[src/rtl/seq_pattern_gen.sv]
// -----------------------------------------------------------------------------
// seq_pattern_gen
//   Serial bit-pattern transmitter. On an accepted start it latches a PAT_W-bit
//   pattern and a repeat count, then shifts the pattern out MSB-first, one bit
//   per clock, for the requested number of repetitions. A one-cycle FIN state
//   pulses done before returning to IDLE. Intended as the stimulus source for
//   serial sequence detectors (dout feeds the detector's din directly).
//
// Optional feature macro: GAP_INSERT_EN
//   When defined, a single GAP cycle (no valid bit, busy held) separates
//   consecutive repetitions. When undefined, repetitions are contiguous and the
//   GAP state does not exist.
//
// Parameters
//   PAT_W        pattern width in bits (>= 2)
//   CNT_W        repeat-count width; max repetitions = 2**CNT_W-1
//
// Ports
//   clk          in   1      clock, rising edge
//   reset        in   1      synchronous, active-high
//   start        in   1      request; accepted only in IDLE
//   pat_in       in   PAT_W  pattern, sampled when start is accepted
//   rep_in       in   CNT_W  repetitions, sampled when start is accepted
//   dout         out  1      serial data bit (0 when dout_valid=0)
//   dout_valid   out  1      dout carries a pattern bit this cycle
//   frame_start  out  1      high with the first (MSB) bit of each repetition
//   busy         out  1      high from the cycle after acceptance through FIN
//   done         out  1      one-cycle pulse after the last bit
// -----------------------------------------------------------------------------
module seq_pattern_gen #(
    parameter int PAT_W = 4,
    parameter int CNT_W = 8
) (
    input  logic             clk,
    input  logic             reset,
    input  logic             start,
    input  logic [PAT_W-1:0] pat_in,
    input  logic [CNT_W-1:0] rep_in,
    output logic             dout,
    output logic             dout_valid,
    output logic             frame_start,
    output logic             busy,
    output logic             done
);

    localparam int              IDX_W   = $clog2(PAT_W);
    localparam logic [IDX_W-1:0] IDX_MAX = IDX_W'(PAT_W - 1);
    localparam logic [IDX_W-1:0] IDX_ZERO = {IDX_W{1'b0}};
    localparam logic [CNT_W-1:0] CNT_ZERO = {CNT_W{1'b0}};
    localparam logic [CNT_W-1:0] CNT_ONE  = {{(CNT_W-1){1'b0}}, 1'b1};

`ifdef GAP_INSERT_EN
    typedef enum logic [1:0] {
        ST_IDLE  = 2'd0,
        ST_SHIFT = 2'd1,
        ST_GAP   = 2'd2,
        ST_FIN   = 2'd3
    } state_t;
`else
    typedef enum logic [1:0] {
        ST_IDLE  = 2'd0,
        ST_SHIFT = 2'd1,
        ST_FIN   = 2'd3
    } state_t;
`endif

    state_t             state_r, state_s;
    logic [PAT_W-1:0]   shreg_r, shreg_s;
    logic [IDX_W-1:0]   bit_idx_r, bit_idx_s;
    logic [CNT_W-1:0]   rep_cnt_r, rep_cnt_s;
    logic [CNT_W-1:0]   rep_dec_s;

    logic               dout_r, dout_valid_r, frame_start_r, busy_r, done_r;
    logic               dout_s, dout_valid_s, frame_start_s, busy_s, done_s;

    // Saturating decrement of the repetition counter so it can never wrap.
    always_comb begin
        rep_dec_s = CNT_ZERO;
        if (rep_cnt_r != CNT_ZERO) begin
            rep_dec_s = rep_cnt_r - CNT_ONE;
        end else begin
            rep_dec_s = CNT_ZERO;
        end
    end

    // Next-state, shift register, bit index and repetition counter.
    always_comb begin
        state_s   = state_r;
        shreg_s   = shreg_r;
        bit_idx_s = bit_idx_r;
        rep_cnt_s = rep_cnt_r;
        case (state_r)
            ST_IDLE: begin
                if (start) begin
                    shreg_s   = pat_in;
                    rep_cnt_s = rep_in;
                    bit_idx_s = IDX_MAX;
                    if (rep_in != CNT_ZERO) begin
                        state_s = ST_SHIFT;
                    end else begin
                        state_s = ST_FIN;
                    end
                end else begin
                    state_s = ST_IDLE;
                end
            end
            ST_SHIFT: begin
                if (bit_idx_r == IDX_ZERO) begin
                    // Last bit of this repetition: the pattern stays in shreg
                    // and is replayed from the MSB, pat_in is not re-read.
                    rep_cnt_s = rep_dec_s;
                    bit_idx_s = IDX_MAX;
                    if (rep_dec_s == CNT_ZERO) begin
                        state_s = ST_FIN;
                    end else begin
`ifdef GAP_INSERT_EN
                        state_s = ST_GAP;
`else
                        state_s = ST_SHIFT;
`endif
                    end
                end else begin
                    bit_idx_s = bit_idx_r - {{(IDX_W-1){1'b0}}, 1'b1};
                end
            end
`ifdef GAP_INSERT_EN
            ST_GAP: begin
                state_s = ST_SHIFT;
            end
`endif
            ST_FIN: begin
                state_s = ST_IDLE;
            end
            default: begin
                state_s = ST_IDLE;
            end
        endcase
    end

    // Output values derived from the upcoming state so that the registered
    // outputs line up with the state they describe.
    always_comb begin
        dout_s        = 1'b0;
        dout_valid_s  = 1'b0;
        frame_start_s = 1'b0;
        busy_s        = 1'b0;
        done_s        = 1'b0;
        case (state_s)
            ST_SHIFT: begin
                dout_s        = shreg_s[bit_idx_s];
                dout_valid_s  = 1'b1;
                frame_start_s = (bit_idx_s == IDX_MAX);
                busy_s        = 1'b1;
            end
`ifdef GAP_INSERT_EN
            ST_GAP: begin
                busy_s = 1'b1;
            end
`endif
            ST_FIN: begin
                busy_s = 1'b1;
                done_s = 1'b1;
            end
            default: begin
                busy_s = 1'b0;
            end
        endcase
    end

    // State, datapath and output registers with synchronous reset.
    always_ff @(posedge clk) begin
        if (reset) begin
            state_r       <= ST_IDLE;
            shreg_r       <= {PAT_W{1'b0}};
            bit_idx_r     <= IDX_ZERO;
            rep_cnt_r     <= CNT_ZERO;
            dout_r        <= 1'b0;
            dout_valid_r  <= 1'b0;
            frame_start_r <= 1'b0;
            busy_r        <= 1'b0;
            done_r        <= 1'b0;
        end else begin
            state_r       <= state_s;
            shreg_r       <= shreg_s;
            bit_idx_r     <= bit_idx_s;
            rep_cnt_r     <= rep_cnt_s;
            dout_r        <= dout_s;
            dout_valid_r  <= dout_valid_s;
            frame_start_r <= frame_start_s;
            busy_r        <= busy_s;
            done_r        <= done_s;
        end
    end

    assign dout        = dout_r;
    assign dout_valid  = dout_valid_r;
    assign frame_start = frame_start_r;
    assign busy        = busy_r;
    assign done        = done_r;

endmodule

[config.mk]
export PLATFORM = ihp-sg13g2
export DESIGN_NAME = seq_pattern_gen
export DESIGN_NICKNAME = d
export VERILOG_FILES = /design/src/rtl/seq_pattern_gen.sv
export SDC_FILE = /design/constraint.sdc
export NUM_CORES = 1
export LEC_CHECK = 0
export ABC_AREA = 1
export BUFFER_PORTS_ARGS = -buffer_cell sg13g2_buf_4
export CAP_MARGIN = 10
export CORE_MARGIN = 20
export CORE_UTILIZATION = 30
export DETAILED_ROUTE_END_ITERATION = 8
export PLACE_DENSITY_LB_ADDON = 0.05
export SLEW_MARGIN = 20
export SYNTH_ARGS = -nofsm -noshare
export SYNTH_HDL_FRONTEND = slang
export SYNTH_SLANG_ARGS = --single-unit
export TNS_END_PERCENT = 10
[constraint.sdc]
create_clock -name clk -period 1.6 [get_ports clk]
set_input_delay 0.16 -clock clk [delete_from_list [all_inputs] [get_ports clk]]
set_output_delay 0.16 -clock clk [all_outputs]
set_load 0.005 [all_outputs]
==> results.yml, run 1 <==
worst_setup_path:
  cpMaxStageDelayCell: "nand3_1"
  required_ps: 1670
  start_kind: "register"
  cp_common_cell: "nand3_1"
  crit_path_max_fanout: 7
  end_kind: "register"
  crit_chain: "nor2_2, nand3_1, nor3_2, nand3_1, nand2_2, inv_2, nor2_2, nand2_2, nand3_1, nor2b_1"
  crit_type: "register to register"
  crit_arrival_ps: 1450
  max_stage_delay_ps: 290
synth:
  synth_top_area_share_pct: 47.6
  synth.most_common_cell: "dfrbpq_1"
  synth_area_leaders: "dfrbpq_1, a21oi_1, o21ai_1"
  synth_seq_cells: 19
  yosys_warnings: 1
  avgSynthCellArea_um2: 15.6
  syn_inst: 125
  synth_ff_type: "dfrbpq_1"
  synth_seq_area_share_pct: 47.6
  synth_common_cells: "dfrbpq_1, a21oi_1, inv_1, o21ai_1, nor2_1"
  yosysUniqueCellTypes: 29
  synthesis.area_um2: 1950
  yosys.area.top_type: "dfrbpq_1"
final_layout:
  nets: 188
  antenna_cells: 0
  multiInputGateArea_um2: 889
  final.fill_count: 404
  instances_no_fill: 172
  syn_to_final_growth_pct: 25.5
  finish.instance_area_um2: 2450
  final_layout_size_suffix_gt1_share_pct: 23.3
  register_area_um2: 931
clock_network:
  cts-root-buf: "buf_4"
  clkSinkCount: 19
  htree_levels: 2
  postCtsSetupRepairBufs: 0
  clk_pin_slew_ps: 40
  clock_path_buffers: 2
  cts_resized: 0
  cts_made_buffers: 5
  cts_tree: "built"
  holdBufCountCts: 0
  clk_latency_ps: 190
timing:
  setup_violations: 0
  drv_fanout: 0
  fin_crit_sh_pct: 85.9
  rsz0062_at_grt: "no"
  finalCriticalPeriod_ps: 1370
  fin_skew_ps: 3.68
  tightest_slew_ps: 294
  maxSlewHeadroom_pct: 88.3
  setup_tns_ps: 0
  max_freq_ghz: 0.728
  finalMaxSlewViolations: 0
  hold_viol: 0
power_and_ir_drop:
  p_sw_share_pct: 21.9
  power_mw: 1.18
  p_int_mw: 0.917
  power.switching_mw: 0.258
  p_per_area_nw_per_um2: 479
  power_frac_seq_pct: 60.7
  power_frac_comb_pct: 20.1
  p_leak_nw: 232
  p_clk_share_pct: 19.2
  ir_worst_vdd_mv: 4.62
global_route:
  grt_antenna_before_repair: 0
  grt_usage_pct: 3.87
  grt_max_degree: 9
  overflow: 0
  grt_pass1_vias: 994
  grt_pass1_wl_um: 6020
place:
  dp_cells: 166
  placed_area_um2: 2380
  place_congestion: 0.473
  port_buffers: 19
  hpwl_um: 2980
detailed_routing:
  wl_um: 3670
  dr.pass1.iters: 4
  drt_iter0_markers: 34
  via_per_inst: 5.48
  drc: 0
  wire_per_inst_um: 21.3
  ant_nets: 0
  num_vias: 942
flow_run:
  maxCapViolCount: 0
status:
  outcome: "finished, final reports clean"
floorplanning:
  start_util_pct: 32.2
  coreArea_um2: 6060
  ios: 20
  die_area_um2: 14600
  rows: 20
  fp.dieW_um: 121
  chipHeight_um: 121
  tap-cell-count: 0
hold_path:
  hold_class: "input pin to register"
-- worst max-delay path: cells and delay by family, from the launching register on --
| kind | cells | cell delay [ps] |
|---|---|---|
| simple gates | 9 | 1010 |
| flops | 1 | 210 |
| buf+inv | 1 | 40 |
-- flip-flops by register name, summed over array words and instances, names as in the netlist --
name,cells
rep_cnt_r,8
shreg_r,4
busy,1
state_r,1
frame_start,1
dout_valid,1
bit_idx_r,2
dout,1
-- layout by cell type (no fill, tap or decap), drive strengths merged --
cell,count
a221oi,3
inv,15
nand3b,6
nor2b,4
nor3,2
nand2b,2
nand4,1
tiehi,19
a22oi,2
buf,31
o21ai,10
nor4,2
mux2,2
dfrbpq,19
a21oi,16
xnor2,3
and2,2
nand3,7
nor2,12
xor2,1
nand2,12
or2,1
-- final cells by class --
class,instances,area share (%)
tie,19,5.62
multi-input combinational,88,36.2
clock buffer,5,2.96
sequential,19,37.9
clock inverter,1,0.222
timing repair buffer,26,13.3
inverter,14,3.70
-- kinds of logic after synthesis --
logic type	Yosys count	synth area share (%)
AND/OR/NAND/NOR	51	25.3
XOR/XNOR	4	2.97
other	1	0.371
multiplexers	2	1.86
AO/OA/AOI/OAI	31	15.4
flip-flops	19	47.6
buffers and inverters	17	6.50
-- through the flow --
stage                     hold WS, ps  utilization, %  worst slack (ps)
after floorplan                   221               -               488
after global placement            323            39.2               335
after detailed placement          320            39.2               269
after CTS                         115            40.5               256
after global routing              121            40.5               126
final                             123            40.5               226
-- layer usage --
layer   global-route usage, %  up-vias  wire length (µm)
Metal1                      -      518                 -
Metal2                   9.22      409              1790
Metal3                   6.55       15              1790
Metal4                      0        0                85
Metal5                      0        -                 0
-- worst paths after layout --
| check | from | to | slack, ps | cells after the start |
|---|---|---|---|---|
| worst min-delay path | reset | rep_cnt_r[7] | 120 | 2 |
| worst min register to register | rep_cnt_r[7] | rep_cnt_r[7] | 350 | 2 |
| worst max register to register | rep_cnt_r[0] | frame_start | 230 | 10 |
| worst max-delay path | rep_cnt_r[0] | frame_start | 230 | 10 |
-- power by group through the flow --
stage	clock network (mW)	registers, mW	logic [mW]
after CTS	0.236	0.713	0.237
after floorplan	0	0.716	0.172
after global placement	0	0.720	0.236
final	0.225	0.713	0.237
after global routing	0.254	0.716	0.266
after detailed placement	0	0.720	0.236
(Power assumes the default switching activity.)
==> run 2: changes to the inputs <==
==> constraint.sdc (replaced) <==
create_clock -name clk -period 1.5 [get_ports clk]
set_input_delay 0.15 -clock clk [delete_from_list [all_inputs] [get_ports clk]]
set_output_delay 0.15 -clock clk [all_outputs]
set_load 0.005 [all_outputs]
==> results.yml, run 2 (synthesized netlist as in run 1, its figures left out) <==
status:
  outcome: "finished, final reports clean"
clock_network:
  clk_pin_slew_ps: 40
  holdBufCountCts: 0
  cts_resized: 0
  htree_levels: 2
  clkSinkCount: 19
  clock_path_buffers: 2
  cts_tree: "built"
  cts_made_buffers: 5
  cts-root-buf: "buf_4"
  clk_latency_ps: 190
  postCtsSetupRepairBufs: 0
worst_setup_path:
  end_kind: "register"
  crit_buf_inv: 1
  crit_chain: "nor2_2, nand3_1, nor3_2, nand3_1, nand2_2, inv_2, nor2_2, nand2_2, nand3_1, nor2b_1"
  reg2reg_slack_ps: 150
  start_kind: "register"
  rr_worst_depth: 10
  r2r-start: "rep_cnt_r[0]"
  crit_arrival_ps: 1430
  required_ps: 1580
  cp_common_cell: "nand3_1"
  critPathTopFamily: "simple AND/OR/NAND/NOR gates"
  crit_path_max_fanout: 7
  cpMaxStageDelayCell: "nand3_1"
  crit_type: "register to register"
  r2r-end: "frame_start"
  max_stage_delay_ps: 290
place:
  place_congestion: 0.471
  placed_area_um2: 2380
  port_buffers: 19
  hpwl_um: 2940
final_layout:
  layout_common_cells: "buf_4, dfrbpq_1, tiehi"
  final.fill_count: 399
  nets: 188
  top_regs: "rep_cnt_r: 8 flops, shreg_r: 4 flops, bit_idx_r: 2 flops"
  final_layout_size_suffix_gt1_share_pct: 23.3
  largest_register_ffs: 8
  antenna_cells: 0
  syn_to_final_growth_pct: 25.5
  finish.instance_area_um2: 2450
  regMostFlops: "rep_cnt_r"
  final_common_cell: "buf_4"
timing:
  rsz0062_at_grt: "no"
  tightest_slew_ps: 296
  hold_viol: 0
  finalCriticalPeriod_ps: 1350
  finalMaxSlewViolations: 0
  fin_skew_ps: 2.73
  drv_fanout: 0
  maxSlewHeadroom_pct: 88.2
  setup_tns_ps: 0
  hold_slack_ps: 120
  max_freq_ghz: 0.738
  setup_violations: 0
  fin_crit_sh_pct: 90.3
detailed_routing:
  wl_um: 3550
  wl_metal4_um: 19
  via_per_inst: 5.25
  wl_metal2_um: 1790
  drt_iter0_markers: 10
  dr.pass1.iters: 4
  drc: 0
  ant_nets: 0
  num_vias: 903
  wire_per_inst_um: 20.7
  wl_metal3_um: 1740
global_route:
  grt_antenna_before_repair: 0
  busiest_layer: "Metal2"
  grt_use_metal3_pct: 6.55
  grt_pass1_vias: 976
  grt_pass1_wl_um: 5650
  groute.layer.metal4.usage_pct: 0
  overflow: 0
  grt_usage_pct: 3.68
  use_metal2_pct: 8.36
  grt_max_degree: 9
power_and_ir_drop:
  power_frac_comb_pct: 20.1
  p_int_mw: 0.978
  power_frac_seq_pct: 60.8
  p_clk_share_pct: 19.1
  p_leak_nw: 233
  p_per_area_nw_per_um2: 510
  ir_worst_vdd_mv: 3.80
  p_sw_share_pct: 21.7
  power_mw: 1.25
  power.switching_mw: 0.271
hold_path:
  min_to: "state_r[1]"
  hold_class: "input pin to register"
  hold_depth: 2
  hp-start: "reset"
floorplanning:
  ios: 20
  coreArea_um2: 6060
  chipHeight_um: 121
  start_util_pct: 32.2
  fp.dieW_um: 121
  tap-cell-count: 0
  die_area_um2: 14600
  rows: 20
flow_run:
  maxCapViolCount: 0
## run 2: cell counts in the layout (fill, tap and decap cells not counted)
Identical to the previous run, type by type.
## run 2: area by class of cell
| class | count | area [µm²] | share of cell area, % |
|---|---|---|---|
| Sequential cell | 19 | 931 | 37.9 |
| Multi-Input combinational cell | 88 | 889 | 36.2 |
| Timing Repair Buffer | 26 | 327 | 13.3 |
| Tie cell | 19 | 138 | 5.62 |
| Inverter | 14 | 90.7 | 3.70 |
| Clock buffer | 5 | 72.6 | 2.96 |
| Clock inverter | 1 | 5.44 | 0.222 |
## run 2: metal layers
metal,part of all wire (%),vias up
Metal2,50,382
Metal1,-,517
Metal3,49,4
Metal5,0,-
Metal4,0.53,0
## run 2: worst max-delay path by stage
| stage | startpoint | to | slack [ps] | depth (start not counted) |
|---|---|---|---|---|
| finish | rep_cnt_r[0] | frame_start | 150 | 10 |
| global route | rep_cnt_r[0] | frame_start | 10 | 10 |
| CTS | rep_cnt_r[0] | frame_start | 140 | 10 |
| detailed placement | rep_cnt_r[0] | frame_start | 160 | 10 |
| global placement | rep_cnt_r[0] | dout | 240 | 10 |
| floorplan | busy | dout | 390 | 11 |
## run 2: per-stage QoR
step	setup WS, ps	std cells	utilization, %
floorplan	388	143	-
global placement	236	166	39.2
detailed placement	156	166	39.2
CTS	142	172	40.5
global route	13.7	172	40.5
finish	145	172	40.5
## run 2: power by group through the flow
| stage | clock, mW | combinational [mW] | sequential, mW |
|---|---|---|---|
| after floorplan | 0 | 0.183 | 0.763 |
| after global placement | 0 | 0.251 | 0.768 |
| after detailed placement | 0 | 0.251 | 0.768 |
| after CTS | 0.248 | 0.252 | 0.760 |
| after global routing | 0.266 | 0.280 | 0.762 |
| final | 0.239 | 0.251 | 0.760 |
==> run 3: changes to the inputs <==
--- a/config.mk
+++ b/config.mk
@@ -6,7 +6,7 @@
 export NUM_CORES = 1
 export LEC_CHECK = 0
 export ABC_AREA = 1
-export BUFFER_PORTS_ARGS = -buffer_cell sg13g2_buf_4
+export BUFFER_PORTS_ARGS = -buffer_cell sg13g2_buf_2
 export CAP_MARGIN = 10
 export CORE_MARGIN = 20
 export CORE_UTILIZATION = 30
==> results.yml, run 3 (synthesized netlist as in run 1, its figures left out) <==
global_route:
  grt_pass1_vias: 960
  grt_use_metal3_pct: 6.81
  grt_usage_pct: 3.76
  busiest_layer: "Metal2"
  grt_antenna_before_repair: 0
  overflow: 0
  grt_pass1_wl_um: 5770
  use_metal2_pct: 8.39
  grt_max_degree: 9
  groute.layer.metal4.usage_pct: 0
place:
  port_buffers: 19
  hpwl_um: 3030
  dp_cells: 167
  place_congestion: 0.474
clock_network:
  htree_levels: 2
  clkSinkCount: 19
  clock_path_buffers: 2
  clk_latency_ps: 190
  cts-root-buf: "buf_4"
  cts_tree: "built"
  clk_pin_slew_ps: 40
  cts_resized: 0
  cts_made_buffers: 5
  postCtsSetupRepairBufs: 0
  holdBufCountCts: 0
worst_setup_path:
  cp_common_cell: "nand3_1"
  crit_type: "register to register"
  end_kind: "register"
  start_kind: "register"
  rr_worst_depth: 10
  required_ps: 1570
  crit_chain: "nor2_2, nand3_1, nor3_2, nand3_1, nand2_2, inv_2, nor2_2, nand2_2, nand3_1, nor2b_1"
  cpMaxStageDelayCell: "dfrbpq_1"
  max_stage_delay_ps: 230
  crit_arrival_ps: 1350
  crit_path_max_fanout: 4
power_and_ir_drop:
  p_leak_nw: 239
  power_frac_comb_pct: 19.4
  ir_worst_vdd_mv: 3.64
  power_mw: 1.24
  p_int_mw: 0.968
  p_sw_share_pct: 22.1
  p_clk_share_pct: 19.4
  p_per_area_nw_per_um2: 527
  power_frac_seq_pct: 61.3
  power.switching_mw: 0.274
status:
  outcome: "finished, final reports clean"
detailed_routing:
  wl_um: 3690
  wire_per_inst_um: 21.3
  via_per_inst: 5.28
  drt_iter0_markers: 27
  ant_nets: 0
  num_vias: 914
  drc: 0
  dr.pass1.iters: 4
final_layout:
  instances_no_fill: 173
  antenna_cells: 0
  largest_register_ffs: 8
  final_layout_size_suffix_gt1_share_pct: 23.1
  regMostFlops: "rep_cnt_r"
  top_regs: "rep_cnt_r: 8 flops, shreg_r: 4 flops, bit_idx_r: 2 flops"
  final.fill_count: 403
  nets: 189
  layout_common_cells: "dfrbpq_1, tiehi, buf_2"
  syn_to_final_growth_pct: 20.6
  utilization_pct: 38.9
timing:
  drv_fanout: 0
  fin_skew_ps: 2.46
  max_freq_ghz: 0.785
  setup_tns_ps: 0
  maxSlewHeadroom_pct: 89.5
  fin_crit_sh_pct: 84.9
  rsz0062_at_grt: "no"
  hold_slack_ps: 136
  tightest_slew_ps: 264
  finalMaxSlewViolations: 0
  setup_violations: 0
  hold_viol: 0
  finalCriticalPeriod_ps: 1270
floorplanning:
  coreArea_um2: 6060
  ios: 20
  die_area_um2: 14600
  start_util_pct: 32.2
  chipHeight_um: 121
  fp.dieW_um: 121
  tap-cell-count: 0
  rows: 20
hold_path:
  hold_class: "input pin to register"
  hold_depth: 2
flow_run:
  maxCapViolCount: 0
run 3: final timing paths:
check	startpoint	end	slack [ps]
worst max-delay path	rep_cnt_r[0]	frame_start	230
worst min-delay path	reset	rep_cnt_r[7]	140
worst max register to register	rep_cnt_r[0]	frame_start	230
worst min register to register	rep_cnt_r[7]	rep_cnt_r[7]	330
run 3: power groups by stage:
stage | Sequential, mW | Combinational, mW | Clock [mW]
detailed placement | 0.768 | 0.241 | 0
global route | 0.763 | 0.268 | 0.273
global placement | 0.768 | 0.242 | 0
CTS | 0.760 | 0.241 | 0.252
floorplan | 0.763 | 0.183 | 0
finish | 0.761 | 0.241 | 0.241
run 3: area by class of cell:
class                      count  area (µm²)  area share, %
clock buffer                   5        72.6           3.08
clock inverter                 1        5.44          0.231
inverter                      14        90.7           3.85
multi-input combinational     88         889           37.7
sequential                    19         931           39.5
tie                           19         138           5.85
timing repair buffer          27         230           9.78
run 3: critical path: cells and delay by family (launching register included):
kind / cells / cell delay [ps]
simple gates: 9 / 880
buf+inv: 1 / 40
flops: 1 / 230
run 3: per-layer routing:
layer	routed length (µm)	vias up
Metal1	-	519
Metal2	1850	382
Metal3	1810	13
Metal4	28	0
Metal5	0	-
run 3: through the flow:
stage	setup slack [ps]	cell area, µm²
3_5_place_dp	256	2280
5_1_grt	105	2360
2_1_floorplan	388	2080
6_report	226	2360
3_3_place_gp	238	2280
4_1_cts	246	2360
